`config.mk`:
```
export PLATFORM = ihp-sg13g2
export DESIGN_NAME = regwb_arbiter
export DESIGN_NICKNAME = d
export VERILOG_FILES = /design/src/rtl/regwb_arbiter.sv
export SDC_FILE = /design/constraint.sdc
export NUM_CORES = 1
export LEC_CHECK = 0
export BUFFER_PORTS_ARGS = -buffer_cell sg13g2_buf_2
export CAP_MARGIN = 15
export CORE_MARGIN = 20
export CORE_UTILIZATION = 35
export DETAILED_ROUTE_END_ITERATION = 8
export GPL_TIMING_DRIVEN = 1
export RECOVER_POWER = 100
export SKIP_CTS_REPAIR_TIMING = 1
export SLEW_MARGIN = 20
export SYNTH_ARGS = -nofsm -noshare
export SYNTH_HDL_FRONTEND = slang
export SYNTH_SLANG_ARGS = --single-unit
```
`constraint.sdc`:
```
create_clock -name CLK -period 1.05 [get_ports CLK]
set_input_delay 0.0525 -clock CLK [delete_from_list [all_inputs] [get_ports CLK]]
set_output_delay 0.0525 -clock CLK [all_outputs]
set_load 0.01 [all_outputs]
```
`src/rtl/regwb_arbiter.sv`:
```
// Writeback arbiter for the register file's single write port.
// Two requesters (ALU result path, memory load path) compete for one write
// per cycle. ALU wins by default; a saturating starvation counter forces the
// load path through after STARVE_MAX consecutive lost cycles. A per-register
// pending scoreboard tracks destinations with an outstanding writeback so
// decode can stall dependent reads.
module regwb_arbiter #(
  parameter int W          = 8,
  parameter int D          = 3,
  parameter int STARVE_MAX = 3
) (
  input  logic              CLK,
  input  logic              Reset,
  input  logic              alu_valid,
  output logic              alu_ready,
  input  logic [D-1:0]      alu_reg,
  input  logic [W-1:0]      alu_data,
  input  logic              mem_valid,
  output logic              mem_ready,
  input  logic [D-1:0]      mem_reg,
  input  logic [W-1:0]      mem_data,
  input  logic              issue_valid,
  input  logic [D-1:0]      issue_reg,
  output logic [1:0]        RegWrite,
  output logic [D-1:0]      wr_reg,
  output logic [W-1:0]      writeValue,
  output logic [2**D-1:0]   pending
);

  localparam int          NREG       = 2**D;
  localparam logic [3:0]  STARVE_LIM = 4'(STARVE_MAX);

  // Registered state
  logic [3:0]      starve_q,   starve_d;
  logic [1:0]      regwrite_q, regwrite_d;
  logic [D-1:0]    wr_reg_q,   wr_reg_d;
  logic [W-1:0]    wdata_q,    wdata_d;
  logic [NREG-1:0] pending_q,  pending_d;

  // Arbitration results for the current cycle
  logic            grant_alu;
  logic            grant_mem;
  logic            grant_any;
  logic [D-1:0]    grant_reg;
  logic [W-1:0]    grant_data;

  // Grant decision: ALU priority unless the load path has starved to the limit.
  // Grants are suppressed while Reset is high so nothing looks accepted.
  always_comb begin
    grant_alu = 1'b0;
    grant_mem = 1'b0;
    if (!Reset) begin
      if (mem_valid && (!alu_valid || starve_q == STARVE_LIM)) begin
        grant_mem = 1'b1;
      end else if (alu_valid) begin
        grant_alu = 1'b1;
      end
    end
  end

  assign alu_ready = grant_alu;
  assign mem_ready = grant_mem;
  assign grant_any = grant_alu | grant_mem;

  // Select the winning request's destination and data
  always_comb begin
    grant_reg  = alu_reg;
    grant_data = alu_data;
    if (grant_mem) begin
      grant_reg  = mem_reg;
      grant_data = mem_data;
    end
  end

  // Starvation counter: count cycles the load path waits, saturating at the limit
  always_comb begin
    starve_d = 4'd0;
    if (mem_valid && !grant_mem) begin
      if (starve_q >= STARVE_LIM) begin
        starve_d = STARVE_LIM;
      end else begin
        starve_d = starve_q + 4'd1;
      end
    end
  end

  // Write port next state: pulse RegWrite=01 after a grant, hold index/data otherwise
  always_comb begin
    regwrite_d = 2'b00;
    wr_reg_d   = wr_reg_q;
    wdata_d    = wdata_q;
    if (grant_any) begin
      regwrite_d = 2'b01;
      wr_reg_d   = grant_reg;
      wdata_d    = grant_data;
    end
  end

  // Scoreboard next state per register: an issue sets the bit and takes
  // precedence over a write to the same register in the same cycle.
  for (genvar gi = 0; gi < NREG; gi++) begin : g_pending
    always_comb begin
      pending_d[gi] = pending_q[gi];
      if (grant_any && grant_reg == D'(gi)) begin
        pending_d[gi] = 1'b0;
      end
      if (issue_valid && issue_reg == D'(gi)) begin
        pending_d[gi] = 1'b1;
      end
    end
  end

  // State registers with asynchronous reset; an in-flight grant is dropped
  always_ff @(posedge CLK or posedge Reset) begin
    if (Reset) begin
      starve_q   <= 4'd0;
      regwrite_q <= 2'b00;
      wr_reg_q   <= '0;
      wdata_q    <= '0;
      pending_q  <= '0;
    end else begin
      starve_q   <= starve_d;
      regwrite_q <= regwrite_d;
      wr_reg_q   <= wr_reg_d;
      wdata_q    <= wdata_d;
      pending_q  <= pending_d;
    end
  end

  assign RegWrite   = regwrite_q;
  assign wr_reg     = wr_reg_q;
  assign writeValue = wdata_q;
  assign pending    = pending_q;

endmodule
```
==> impl_metrics.sql, run 1 <==
INSERT INTO impl_metrics (metric_group, metric, value, unit) VALUES
('sta', 'grt_setup_unrepaired', 'no', ''),
('cts', 'cts_max_path_buffers', '2', ''),
('die', 'floorplan_core_area', '6100', 'um2'),
('job', 'maxCapViolCount', '0', ''),
('synthesis', 'synthCells', '144', ''),
('synthesis', 'yosys-top-cells-area', 'sg13g2_dfrbpq_1, sg13g2_mux2_1, sg13g2_inv_1, sg13g2_nor2_1, sg13g2_a221oi_1', ''),
('cts', 'tritoncts', 'built', ''),
('sta', 'tns', '0', 'ns'),
('placement', 'placement.cell_area', '2770', 'um2'),
('synthesis', 'synthesis.area', '2310', 'um2'),
('synthesis', 'syn-mean-instance-area', '16.1', 'um2'),
('die', 'floorplan.die.height', '121', 'um'),
('power_and_ir_drop', 'power_density', '717', 'nW/um2'),
('detailed_routing', 'first_pass_iters', '4', ''),
('global_routing', 'grt_pass1_wl', '7520', 'um'),
('critical_path', 'r2r-end', 'writeValue[3]$_DFFE_PP0P_', ''),
('sta', 'drv_fanout', '0', ''),
('min_path', 'min_path_type', 'in -> reg', ''),
('critical_path', 'element_type_at_the_critical_path_start', 'flop', ''),
('synthesis', 'synthesized_area_fraction_occupied_by_xor_and_xnor_cells', '0', ''),
('critical_path', 'critPathLaunch', 'starve_q[0]$_DFF_PP0_', ''),
('min_path', 'hold-path-endpoint', 'writeValue[0]$_DFFE_PP0P_', ''),
('placement', 'port_buffers', '51', ''),
('cts', 'numCtsBuffers', '5', ''),
('sta', 'fin_crit', '0.944', 'ns'),
('power_and_ir_drop', 'power.static_leakage', '218', 'nW'),
('cts', 'root_buffer', 'sg13g2_buf_4', ''),
('detailed_routing', 'detailroute.wirelength.metal3', '1900', 'um'),
('run_status', 'run_status', 'finished, final reports clean', ''),
('critical_path', 'worst_path_fanout_max', '8', ''),
('final_layout', 'antenna-diode-count', '0', ''),
('die', 'taps', '0', ''),
('die', 'die_width', '121', 'um'),
('final_layout', 'fin_util', '0.459', ''),
('die', 'io_pins', '53', ''),
('sta', 'fin_crit_sh', '0.899', ''),
('min_path', 'timing.hold.worst.start', 'alu_data[0]', ''),
('detailed_routing', 'drc', '0', ''),
('detailed_routing', 'metal4_length', '96', 'um'),
('sta', 'timing_worst_slew_pin_value', '0.232', 'ns'),
('placement', 'pre_cts_slack', '0.122', 'ns'),
('global_routing', 'gr-usage-all-layers', '0.0485', ''),
('synthesis', 'synth_seq_area_share', '0.466', ''),
('global_routing', 'grt_start_max_net_pins', '9', ''),
('final_layout', 'drive_above_1_share', '0.177', ''),
('die', 'die-area', '14700', 'um2'),
('detailed_routing', 'drt_first_iter_violations', '74', ''),
('power_and_ir_drop', 'ir_worst_vdd', '3.80', 'mV'),
('synthesis', 'synth-seq-cells', '22', ''),
('global_routing', 'grt_pass1_vias', '1227', ''),
('cts', 'worst_skew_pair.late_latency', '0.20', 'ns'),
('cts', 'clock_sink_count', '22', ''),
('synthesis', 'syn_nets', '174', ''),
('synthesis', 'synth.lib_cells_used.distinct', '23', ''),
('synthesis', 'muxShareOfSynthArea', '0.110', ''),
('detailed_routing', 'vias', '1144', ''),
('detailed_routing', 'detail_route.wl_per_cell', '24.2', 'um'),
('die', 'start_util', '0.379', ''),
('synthesis', 'synth_comb_area_leader', 'simple AND/OR/NAND/NOR gates', ''),
('critical_path', 'r2r-start', 'starve_q[0]$_DFF_PP0_', ''),
('detailed_routing', 'ant_nets', '0', ''),
('global_routing', 'global_route.overflow_total', '0', ''),
('final_layout', 'n_fill_cell', '380', ''),
('sta', 'max-slew-margin-rel', '0.907', ''),
('critical_path', 'timing.reg2reg.setup_slack', '0.11', 'ns'),
('global_routing', 'antenna_found_initial', '0', ''),
('sta', 'final_max_slew_viol_count', '0', ''),
('sta', 'max_freq', '1.06', 'GHz'),
('cts', 'h-tree-depth', '2', ''),
('die', 'placementRows', '20', ''),
('synthesis', 'count_of_warnings_emitted_by_yosys', '1', '');
==> routing by layer <==
| layer | GRT usage | up-vias | share of wire |
|---|---|---|---|
| Metal1 | - | 637 | - |
| Metal2 | 0.133 | 495 | 0.61 |
| Metal3 | 0.0690 | 12 | 0.38 |
| Metal4 | 0 | 0 | 0.019 |
| Metal5 | 0 | - | 0 |
==> worst max-delay path by stage <==
stage | end | depth (start not counted)
6_report | writeValue[3]$_DFFE_PP0P_ | 5
5_1_grt | writeValue[2]$_DFFE_PP0P_ | 5
4_1_cts | writeValue[3]$_DFFE_PP0P_ | 5
3_5_place_dp | writeValue[5]$_DFFE_PP0P_ | 5
3_3_place_gp | writeValue[3]$_DFFE_PP0P_ | 5
2_1_floorplan | pending[1]$_DFFE_PP0P_ | 6
==> cell families (layout without fill, tap and decap cells) <==
group           after synthesis  in the layout
mux                          14             14
flops                        22             22
compound gates               21             21
buf+inv                      29             94
other cells                   1              1
simple gates                 57             57
==> metrics by stage <==
stage | power [W] | instances | hold slack, ns
4_1_cts | 0.00206 | 209 | 0.0331
3_5_place_dp | 0.00169 | 202 | 0.238
5_1_grt | 0.00210 | 209 | 0.0308
6_report | 0.00201 | 209 | 0.0371
3_3_place_gp | 0.00168 | 202 | 0.238
2_1_floorplan | 0.00150 | 144 | 0.146
==> synthesized netlist by cell type (all sizes together) <==
master	count
dfrbpq	22
nor3	8
nand4	1
buf	5
tielo	1
a21o	1
o21ai	10
mux2	14
or2	3
nand3	5
nor2b	4
nor2	19
nand3b	2
nand2b	3
a221oi	8
inv	24
nor4	6
nand2	6
a21oi	2
==> power by group <==
group / switching [W] / internal [W]
registers: 0.0000365 / 0.00127
logic: 0.000177 / 0.000152
clock network: 0.000192 / 0.000181
==> placed cells by master (no fill, tap or decap) <==
master / synthesis / layout
sg13g2_tielo: 1 / 1
sg13g2_a21o_1: 1 / 1
sg13g2_nand4_1: 1 / 1
sg13g2_inv_1: 24 / 26
sg13g2_nand3_1: 5 / 5
sg13g2_buf_1: 1 / 32
sg13g2_nor2_2: 1 / 1
sg13g2_nor2_1: 18 / 18
sg13g2_a21oi_1: 2 / 2
sg13g2_o21ai_1: 10 / 10
sg13g2_a221oi_1: 8 / 8
sg13g2_nor4_1: 6 / 6
sg13g2_nor3_1: 8 / 8
sg13g2_mux2_1: 14 / 14
sg13g2_dfrbpq_1: 22 / 22
sg13g2_buf_4: 0 / 5
sg13g2_nand3b_1: 2 / 2
sg13g2_nand2_1: 6 / 6
sg13g2_buf_2: 1 / 31
sg13g2_nand2b_1: 3 / 3
sg13g2_nor2b_1: 4 / 4
sg13g2_or2_1: 3 / 3
==> worst max-delay path, cell delays in order, from the launching register on <==
cell and delay, ns:
sg13g2_dfrbpq_1 0.21, sg13g2_nand2_1 0.07, sg13g2_a21o_1 0.14, sg13g2_buf_2 0.11
sg13g2_buf_1 0.14, sg13g2_a221oi_1 0.15
==> layout make-up <==
| class | instances | area (um2) | area share |
|---|---|---|---|
| inverters | 24 | 131 | 0.0467 |
| flip-flops and latches | 22 | 1080 | 0.385 |
| multi-input cells | 92 | 987 | 0.353 |
| clock buffers | 5 | 72.6 | 0.0259 |
| clock inverters | 2 | 10.9 | 0.00389 |
| tie cells | 1 | 7.26 | 0.00259 |
| repair buffers | 63 | 513 | 0.183 |
No activity file was read; power rests on OpenSTA's default activity.
==> inputs of run 2 (changes only) <==
--- a/config.mk
+++ b/config.mk
@@ -5,6 +5,8 @@
 export SDC_FILE = /design/constraint.sdc
 export NUM_CORES = 1
 export LEC_CHECK = 0
+export ABC_AREA = 1
+export ABC_CLOCK_PERIOD_IN_PS = 1050
 export BUFFER_PORTS_ARGS = -buffer_cell sg13g2_buf_2
 export CAP_MARGIN = 15
 export CORE_MARGIN = 20
==> run 2 against run 1 <==
  * Synthesized cell count rose by 2.8%
  * Die area fell by 5.3%
  * Register-to-register slack got worse by 0.07 ns
  * Hold slack improved by 0.0079 ns
  * Critical path depth rose by 3
  * Cell area fell by 1.3%
  * Non-clock buffer count rose by 6
  * Critical path type is now reg -> out
  * Largest power group unchanged
  * Highest routed layer unchanged
==> impl_metrics.sql, run 2 <==
INSERT INTO impl_metrics (metric_group, metric, value, unit) VALUES
('synthesis', 'syn_nets', '178', ''),
('detailed_routing', 'ant_nets', '0', ''),
('global_routing', 'grt_util_metal4', '0', ''),
('critical_path', 'setup.worst_path.end_class', 'output port', ''),
('placement', 'port_buffers', '51', ''),
('critical_path', 'worst_path_max_delay_cell', 'sg13g2_dfrbpq_2', ''),
('placement', 'placedCellCount', '209', ''),
('synthesis', 'synthesis.area', '2130', 'um2'),
('sta', 'timing_worst_slew_pin_value', '0.222', 'ns'),
('cts', 'root_buffer', 'sg13g2_buf_4', ''),
('global_routing', 'groute.layer.metal3.usage', '0.0852', ''),
('detailed_routing', 'drc', '0', ''),
('power_and_ir_drop', 'power.static_leakage', '186', 'nW'),
('critical_path', 'criticalPathCategory', 'reg -> out', ''),
('critical_path', 'crit_path_max_incr_delay', '0.20', 'ns'),
('sta', 'clock_skew', '0.00562', 'ns'),
('final_layout', 'drive_above_1_share', '0.277', ''),
('global_routing', 'antenna_found_initial', '0', ''),
('final_layout', 'layout.cells.most_common_list', 'sg13g2_nand2_1, sg13g2_buf_2, sg13g2_buf_1', ''),
('critical_path', 'cp.required', '1.00', 'ns'),
('detailed_routing', 'drt-vias-per-instance', '5.28', ''),
('synthesis', 'synth.lib_cells_used.distinct', '23', ''),
('synthesis', 'synth_top_cells_by_count', 'sg13g2_nand2_1, sg13g2_dfrbpq_1, sg13g2_inv_1, sg13g2_nand3_1, sg13g2_o21ai_1', ''),
('critical_path', 'critical_path_cell_by_cell', 'nand2_2, nand2_2, nand3_1, buf_4, buf_2, inv_2, buf_4, buf_8', ''),
('detailed_routing', 'metal4_length', '153', 'um'),
('cts', 'clk_pin_slew_worst_paths', '0.05', 'ns'),
('cts', 'tritoncts', 'built', ''),
('synthesis', 'synth_area_leader_cell', 'sg13g2_dfrbpq_1', ''),
('sta', 'max_freq', '0.972', 'GHz'),
('detailed_routing', 'drt_first_iter_violations', '36', ''),
('detailed_routing', 'routedLengthmetal2', '2700', 'um'),
('synthesis', 'synth-seq-cells', '22', ''),
('sta', 'setup_violations', '0', ''),
('die', 'start_util', '0.381', ''),
('detailed_routing', 'vias', '1162', ''),
('final_layout', 'final_cell_count_no_fill', '220', ''),
('critical_path', 'worst_path_fanout_max', '8', ''),
('global_routing', 'grt_start_max_net_pins', '9', ''),
('final_layout', 'nets', '250', ''),
('detailed_routing', 'first_pass_iters', '4', ''),
('cts', 'h-tree-depth', '2', ''),
('power_and_ir_drop', 'power_density', '742', 'nW/um2'),
('min_path', 'min_path_type', 'in -> reg', ''),
('global_routing', 'metal2_usage', '0.125', ''),
('synthesis', 'yosys-top-cells-area', 'sg13g2_dfrbpq_1, sg13g2_nand2_1, sg13g2_inv_1, sg13g2_nand3_1, sg13g2_o21ai_1', ''),
('die', 'die_width', '118', 'um'),
('die', 'placementRows', '19', ''),
('cts', 'worst_skew_pair.late_latency', '0.19', 'ns'),
('cts', 'cts_max_path_buffers', '2', ''),
('cts', 'numCtsBuffers', '5', ''),
('critical_path', 'element_type_at_the_critical_path_start', 'flop', ''),
('die', 'taps', '0', ''),
('critical_path', 'buffers_and_inverters_on_the_worst_path', '5', ''),
('final_layout', 'flow.area_growth_from_synthesis', '29.7', '%'),
('final_layout', 'final_design_area_no_fill', '2760', 'um2'),
('global_routing', 'gr-usage-all-layers', '0.0513', ''),
('detailed_routing', 'drt_wl_total', '5080', 'um'),
('final_layout', 'antenna-diode-count', '0', ''),
('final_layout', 'n_fill_cell', '362', ''),
('placement', 'placement.cell_area', '2650', 'um2'),
('synthesis', 'ys_dominant_reg_cell', 'sg13g2_dfrbpq_1', ''),
('sta', 'fin_crit', '1.03', 'ns'),
('critical_path', 'critPathLaunch', 'starve_q[0]$_DFF_PP0_', ''),
('sta', 'finalHoldViolations', '0', ''),
('detailed_routing', 'detailroute.wirelength.metal3', '2220', 'um'),
('synthesis', 'syn-mean-instance-area', '14.4', 'um2'),
('sta', 'final_max_slew_viol_count', '0', ''),
('die', 'floorplan.die.height', '118', 'um'),
('global_routing', 'grt_pass1_wl', '7770', 'um'),
('power_and_ir_drop', 'total_power_consumption_of_the_routed_design', '0.00205', 'W'),
('critical_path', 'r2r-start', 'starve_q[0]$_DFF_PP0_', ''),
('final_layout', 'final_common_cell', 'sg13g2_nand2_1', ''),
('run_status', 'run_status', 'finished, final reports clean', ''),
('sta', 'grt_setup_unrepaired', 'yes', ''),
('job', 'maxCapViolCount', '0', ''),
('synthesis', 'yosysMostFrequentCell', 'sg13g2_nand2_1', ''),
('die', 'io_pins', '53', ''),
('sta', 'tns', '0', 'ns'),
('min_path', 'timing.hold.worst.start', 'mem_data[6]', ''),
('synthesis', 'synthCells', '148', ''),
('synthesis', 'synth_seq_area_share', '0.506', ''),
('sta', 'max-slew-margin-rel', '0.911', ''),
('global_routing', 'grt_pass1_vias', '1225', ''),
('sta', 'worst_hold_slack', '0.0450', 'ns'),
('die', 'floorplan_core_area', '5580', 'um2'),
('synthesis', 'synth_largest_type_area_fraction', '0.506', ''),
('sta', 'drv_fanout', '0', ''),
('synthesis', 'count_of_warnings_emitted_by_yosys', '1', ''),
('sta', 'fin_crit_sh', '0.980', ''),
('critical_path', 'path_delay_family', 'buffers and inverters', ''),
('placement', 'final_weighted_congestion_of_routability_driven_global_placement', '0.525', ''),
('detailed_routing', 'detail_route.wl_per_cell', '23.1', 'um'),
('global_routing', 'layer_with_the_highest_usage_after_global_routing', 'Metal2', ''),
('global_routing', 'global_route.overflow_total', '0', ''),
('die', 'die-area', '13900', 'um2'),
('power_and_ir_drop', 'ir_worst_vdd', '6.28', 'mV'),
('cts', 'clock_sink_count', '22', ''),
('placement', 'hpwlAfterDp', '4200', 'um'),
('critical_path', 'timing.critical_path.arrival', '0.98', 'ns');
## run 2: cell types whose count changed in the layout (fill, tap and decap cells not counted), moves of 7 or more
cell	change
sg13g2_nand2_1	+34
sg13g2_a22oi_1	+7
sg13g2_a221oi_1	-8
sg13g2_nand2_2	+7
sg13g2_nor2_1	-13
sg13g2_mux2_1	-14
## run 2: cells by family after synthesis
group	after synthesis	share of synthesized area
and+or+nand+nor	78	0.307
buffers and inverters	27	0.0886
DFF	22	0.506
AOI/OAI and AO/OA	20	0.0953
other	1	0.00341
## run 2: worst paths after layout
check | to | cells after the start | slack [ns]
worst max register to register | pending[3]$_DFFE_PP0P_ | 11 | 0.04
max in group asynchronous | pending[7]$_DFFE_PP0P_ | 4 | 0.50
min in group asynchronous | writeValue[6]$_DFFE_PP0P_ | 3 | 0.27
worst max-delay path | mem_ready | 8 | 0.02
worst min-delay path | writeValue[6]$_DFFE_PP0P_ | 3 | 0.04
worst min register to register | pending[0]$_DFFE_PP0P_ | 2 | 0.29
## run 2: where the power goes
group          internal [W]  total [W]  switching [W]
registers           0.00129    0.00133      0.0000407
logic              0.000148   0.000349       0.000201
clock network      0.000181   0.000368       0.000187
total               0.00162    0.00205       0.000428
## run 2: area by class of cell
type                            count  area (um2)  area share
Sequential cell                    22        1080       0.391
Multi-Input combinational cell     98         864       0.313
Timing Repair Buffer               69         593       0.215
Inverter                           23         134      0.0486
Clock buffer                        5        72.6      0.0263
Clock inverter                      2        10.9     0.00394
Tie cell                            1        7.26     0.00263
## run 2: worst reg2reg max path, stage delays in order (launching register included)
cell and delay (ns):
sg13g2_dfrbpq_2 0.20, sg13g2_nand2_2 0.05, sg13g2_nand2_2 0.04, sg13g2_nand3_1 0.08, sg13g2_buf_4 0.11, sg13g2_buf_2 0.08
sg13g2_nand2_1 0.03, sg13g2_nand2_1 0.06, sg13g2_nor2_2 0.10, sg13g2_nand2_1 0.07, sg13g2_nand2_1 0.04, sg13g2_nand2_1 0.04
## run 2: through the flow
stage	util	setup WS [ns]
2_1_floorplan	-	0.0913
3_3_place_gp	0.474	0.0252
3_5_place_dp	0.474	-0.0227
4_1_cts	0.489	-0.116
5_1_grt	0.495	-0.0427
6_report	0.495	0.0207
## run 2: layer usage
| metal | up-vias | share of wire |
|---|---|---|
| Metal1 | 633 | - |
| Metal2 | 504 | 0.53 |
| Metal3 | 25 | 0.44 |
| Metal4 | 0 | 0.030 |
| Metal5 | - | 0 |
==> inputs of run 3 (changes only) <==
--- a/config.mk
+++ b/config.mk
@@ -5,17 +5,14 @@
 export SDC_FILE = /design/constraint.sdc
 export NUM_CORES = 1
 export LEC_CHECK = 0
-export ABC_AREA = 1
 export ABC_CLOCK_PERIOD_IN_PS = 1050
 export BUFFER_PORTS_ARGS = -buffer_cell sg13g2_buf_2
 export CAP_MARGIN = 15
-export CORE_MARGIN = 20
 export CORE_UTILIZATION = 35
 export DETAILED_ROUTE_END_ITERATION = 8
 export GPL_TIMING_DRIVEN = 1
 export RECOVER_POWER = 100
 export SKIP_CTS_REPAIR_TIMING = 1
-export SLEW_MARGIN = 20
 export SYNTH_ARGS = -nofsm -noshare
 export SYNTH_HDL_FRONTEND = slang
 export SYNTH_SLANG_ARGS = --single-unit
==> run 3 against run 2 <==
  * Via count is 3.1% lower
  * Highest routed layer unchanged
  * Utilization is 5.6 points lower
  * Critical endpoint is now writeValue[4]$_DFFE_PP0P_
  * Setup slack better by 0.097 ns
  * Largest cell class unchanged
  * Critical path depth is 3 lower
  * Maximum frequency is 10% higher
==> impl_metrics.sql, run 3 (synthesis results as in run 1) <==
INSERT INTO impl_metrics (metric_group, metric, value, unit) VALUES
('run_status', 'run_status', 'finished, final reports clean', ''),
('sta', 'grt_setup_unrepaired', 'no', ''),
('final_layout', 'final_cell_count_no_fill', '210', ''),
('sta', 'fin_crit', '0.933', 'ns'),
('final_layout', 'final_design_area_no_fill', '2810', 'um2'),
('placement', 'hpwlAfterDp', '3920', 'um'),
('cts', 'clk_pin_slew_worst_paths', '0.05', 'ns'),
('power_and_ir_drop', 'ir_worst_vdd', '4.66', 'mV'),
('placement', 'placedCellCount', '203', ''),
('detailed_routing', 'first_pass_iters', '4', ''),
('sta', 'fin_crit_sh', '0.888', ''),
('power_and_ir_drop', 'pwr-share-comb', '0.165', ''),
('critical_path', 'crit_path_max_incr_delay', '0.21', 'ns'),
('critical_path', 'r2r_cells', '5', ''),
('die', 'die_width', '116', 'um'),
('die', 'floorplan_core_area', '6400', 'um2'),
('detailed_routing', 'detail_route.wl_per_cell', '22.5', 'um'),
('final_layout', 'n_fill_cell', '427', ''),
('global_routing', 'gr-usage-all-layers', '0.0493', ''),
('min_path', 'hold-path-endpoint', 'writeValue[0]$_DFFE_PP0P_', ''),
('critical_path', 'path_delay_family', 'compound AO/OA/AOI/OAI gates', ''),
('detailed_routing', 'drc', '0', ''),
('final_layout', 'drive_above_1_share', '0.176', ''),
('power_and_ir_drop', 'switching_share', '0.196', ''),
('sta', 'max_freq', '1.07', 'GHz'),
('cts', 'tritoncts', 'built', ''),
('sta', 'drv_fanout', '0', ''),
('final_layout', 'flow.area_growth_from_synthesis', '21.4', '%'),
('min_path', 'timing.hold.worst.start', 'alu_data[0]', ''),
('min_path', 'min_path_cells', '3', ''),
('power_and_ir_drop', 'sequentialPowerShare', '0.656', ''),
('global_routing', 'antenna_found_initial', '0', ''),
('critical_path', 'setup.worst_path.end_class', 'flop', ''),
('cts', 'root_buffer', 'sg13g2_buf_4', ''),
('detailed_routing', 'ant_nets', '0', ''),
('critical_path', 'timing.reg2reg.setup_slack', '0.12', 'ns'),
('cts', 'h-tree-depth', '2', ''),
('power_and_ir_drop', 'power_frac_clock', '0.179', ''),
('detailed_routing', 'drt_wl_total', '4730', 'um'),
('placement', 'placement.cell_area', '2760', 'um2'),
('critical_path', 'buffers_and_inverters_on_the_worst_path', '2', ''),
('placement', 'pre_cts_slack', '0.0911', 'ns'),
('sta', 'timing_worst_slew_pin_value', '0.221', 'ns'),
('final_layout', 'antenna-diode-count', '0', ''),
('die', 'taps', '0', ''),
('job', 'maxCapViolCount', '0', ''),
('critical_path', 'critical_path_cell_by_cell', 'nand2_1, a21o_1, buf_2, buf_2, a221oi_1', ''),
('die', 'floorplan.die.height', '116', 'um'),
('critical_path', 'worst_path_fanout_max', '8', ''),
('global_routing', 'global_route.overflow_total', '0', ''),
('global_routing', 'grt_pass1_vias', '1246', ''),
('placement', 'port_buffers', '51', ''),
('critical_path', 'element_type_at_the_critical_path_start', 'flop', ''),
('critical_path', 'timing.critical_path.arrival', '0.98', 'ns'),
('final_layout', 'final_common_cell', 'sg13g2_buf_1', ''),
('die', 'placementRows', '21', ''),
('global_routing', 'grt_start_max_net_pins', '9', ''),
('sta', 'setup_slack', '0.117', 'ns'),
('global_routing', 'grt_pass1_wl', '7460', 'um'),
('detailed_routing', 'drt-vias-per-instance', '5.36', ''),
('power_and_ir_drop', 'internal_power', '0.00160', 'W'),
('power_and_ir_drop', 'power_density', '710', 'nW/um2'),
('power_and_ir_drop', 'power.static_leakage', '232', 'nW'),
('min_path', 'min_path_type', 'in -> reg', ''),
('critical_path', 'r2r-start', 'starve_q[0]$_DFF_PP0_', ''),
('sta', 'finalHoldViolations', '0', ''),
('placement', 'final_weighted_congestion_of_routability_driven_global_placement', '0.507', ''),
('sta', 'final_max_slew_viol_count', '0', ''),
('sta', 'worst_hold_slack', '0.0343', 'ns'),
('cts', 'numCtsBuffers', '5', ''),
('detailed_routing', 'vias', '1126', ''),
('sta', 'max-slew-margin-rel', '0.912', ''),
('sta', 'tns', '0', 'ns'),
('die', 'start_util', '0.361', ''),
('cts', 'cts_max_path_buffers', '2', ''),
('critical_path', 'criticalPathCategory', 'reg -> reg', ''),
('sta', 'clock_skew', '0.00646', 'ns'),
('cts', 'clock_sink_count', '22', ''),
('sta', 'setup_violations', '0', ''),
('final_layout', 'layout.cells.most_common_list', 'sg13g2_buf_1, sg13g2_buf_2, sg13g2_inv_1', ''),
('critical_path', 'critical-path-top-cell-by-count', 'sg13g2_buf_2', ''),
('critical_path', 'r2r-end', 'writeValue[4]$_DFFE_PP0P_', ''),
('die', 'die-area', '13500', 'um2'),
('critical_path', 'cp.required', '1.10', 'ns'),
('power_and_ir_drop', 'total_switching_power', '0.000391', 'W'),
('critical_path', 'worst_path_max_delay_cell', 'sg13g2_dfrbpq_1', ''),
('cts', 'worst_skew_pair.late_latency', '0.19', 'ns'),
('detailed_routing', 'drt_first_iter_violations', '89', ''),
('die', 'io_pins', '53', ''),
('final_layout', 'nets', '240', '');
run 3: cell count changes in the layout (fill, tap and decap cells not counted), moves of 5 or more:
cell and delta:
sg13g2_nor2_1 +13, sg13g2_nand4_1 -5, sg13g2_mux2_1 +14, sg13g2_nand2_1 -34, sg13g2_a22oi_1 -7, sg13g2_nor3_1 +6
sg13g2_nor2_2 -5, sg13g2_nor4_1 +6, sg13g2_nand2_2 -7, sg13g2_a221oi_1 +8
run 3: per-stage QoR:
stage	utilization	power [W]
6_report	0.438	0.00199
5_1_grt	0.438	0.00210
4_1_cts	0.445	0.00205
3_5_place_dp	0.432	0.00168
3_3_place_gp	0.432	0.00168
2_1_floorplan	-	0.00150
run 3: tightest hold or removal path, cell delays in order:
cell	delay (ns)
sg13g2_buf_2	0.06
sg13g2_inv_1	0.03
sg13g2_a221oi_1	0.06
run 3: how the worst max path moves through the flow:
stage	from	end	slack (ns)	cells after the start
finish	starve_q[0]$_DFF_PP0_	writeValue[4]$_DFFE_PP0P_	0.12	5
global route	starve_q[0]$_DFF_PP0_	writeValue[5]$_DFFE_PP0P_	0.02	5
CTS	starve_q[0]$_DFF_PP0_	wr_reg[2]$_DFFE_PP0P_	0.07	5
detailed placement	starve_q[0]$_DFF_PP0_	wr_reg[2]$_DFFE_PP0P_	0.09	5
global placement	starve_q[0]$_DFF_PP0_	writeValue[6]$_DFFE_PP0P_	0.11	5
floorplan	starve_q[0]$_DFF_PP0_	pending[1]$_DFFE_PP0P_	0.20	6
run 3: layout make-up:
type	instances	area [um2]	area share
Sequential cell	22	1080	0.384
Multi-Input combinational cell	92	987	0.352
Timing Repair Buffer	64	521	0.186
Inverter	24	131	0.0465
Clock buffer	5	72.6	0.0259
Clock inverter	2	10.9	0.00388
Tie cell	1	7.26	0.00259
run 3: routing by layer:
layer | global-route usage | part of all wire | vias to the layer above | wire length, um
Metal4 | 0 | 0.0076 | 0 | 36
Metal5 | 0 | 0 | - | 0
Metal2 | 0.128 | 0.57 | 483 | 2680
Metal3 | 0.0762 | 0.43 | 4 | 2020
Metal1 | - | - | 639 | -
run 3: power groups by stage:
| stage | registers, W | logic [W] | clock network, W |
|---|---|---|---|
| final | 0.00131 | 0.000328 | 0.000357 |
| after detailed placement | 0.00132 | 0.000359 | 0 |
| after global routing | 0.00132 | 0.000367 | 0.000408 |
| after CTS | 0.00131 | 0.000360 | 0.000373 |
| after global placement | 0.00132 | 0.000359 | 0 |
| after floorplan | 0.00134 | 0.000157 | 0 |
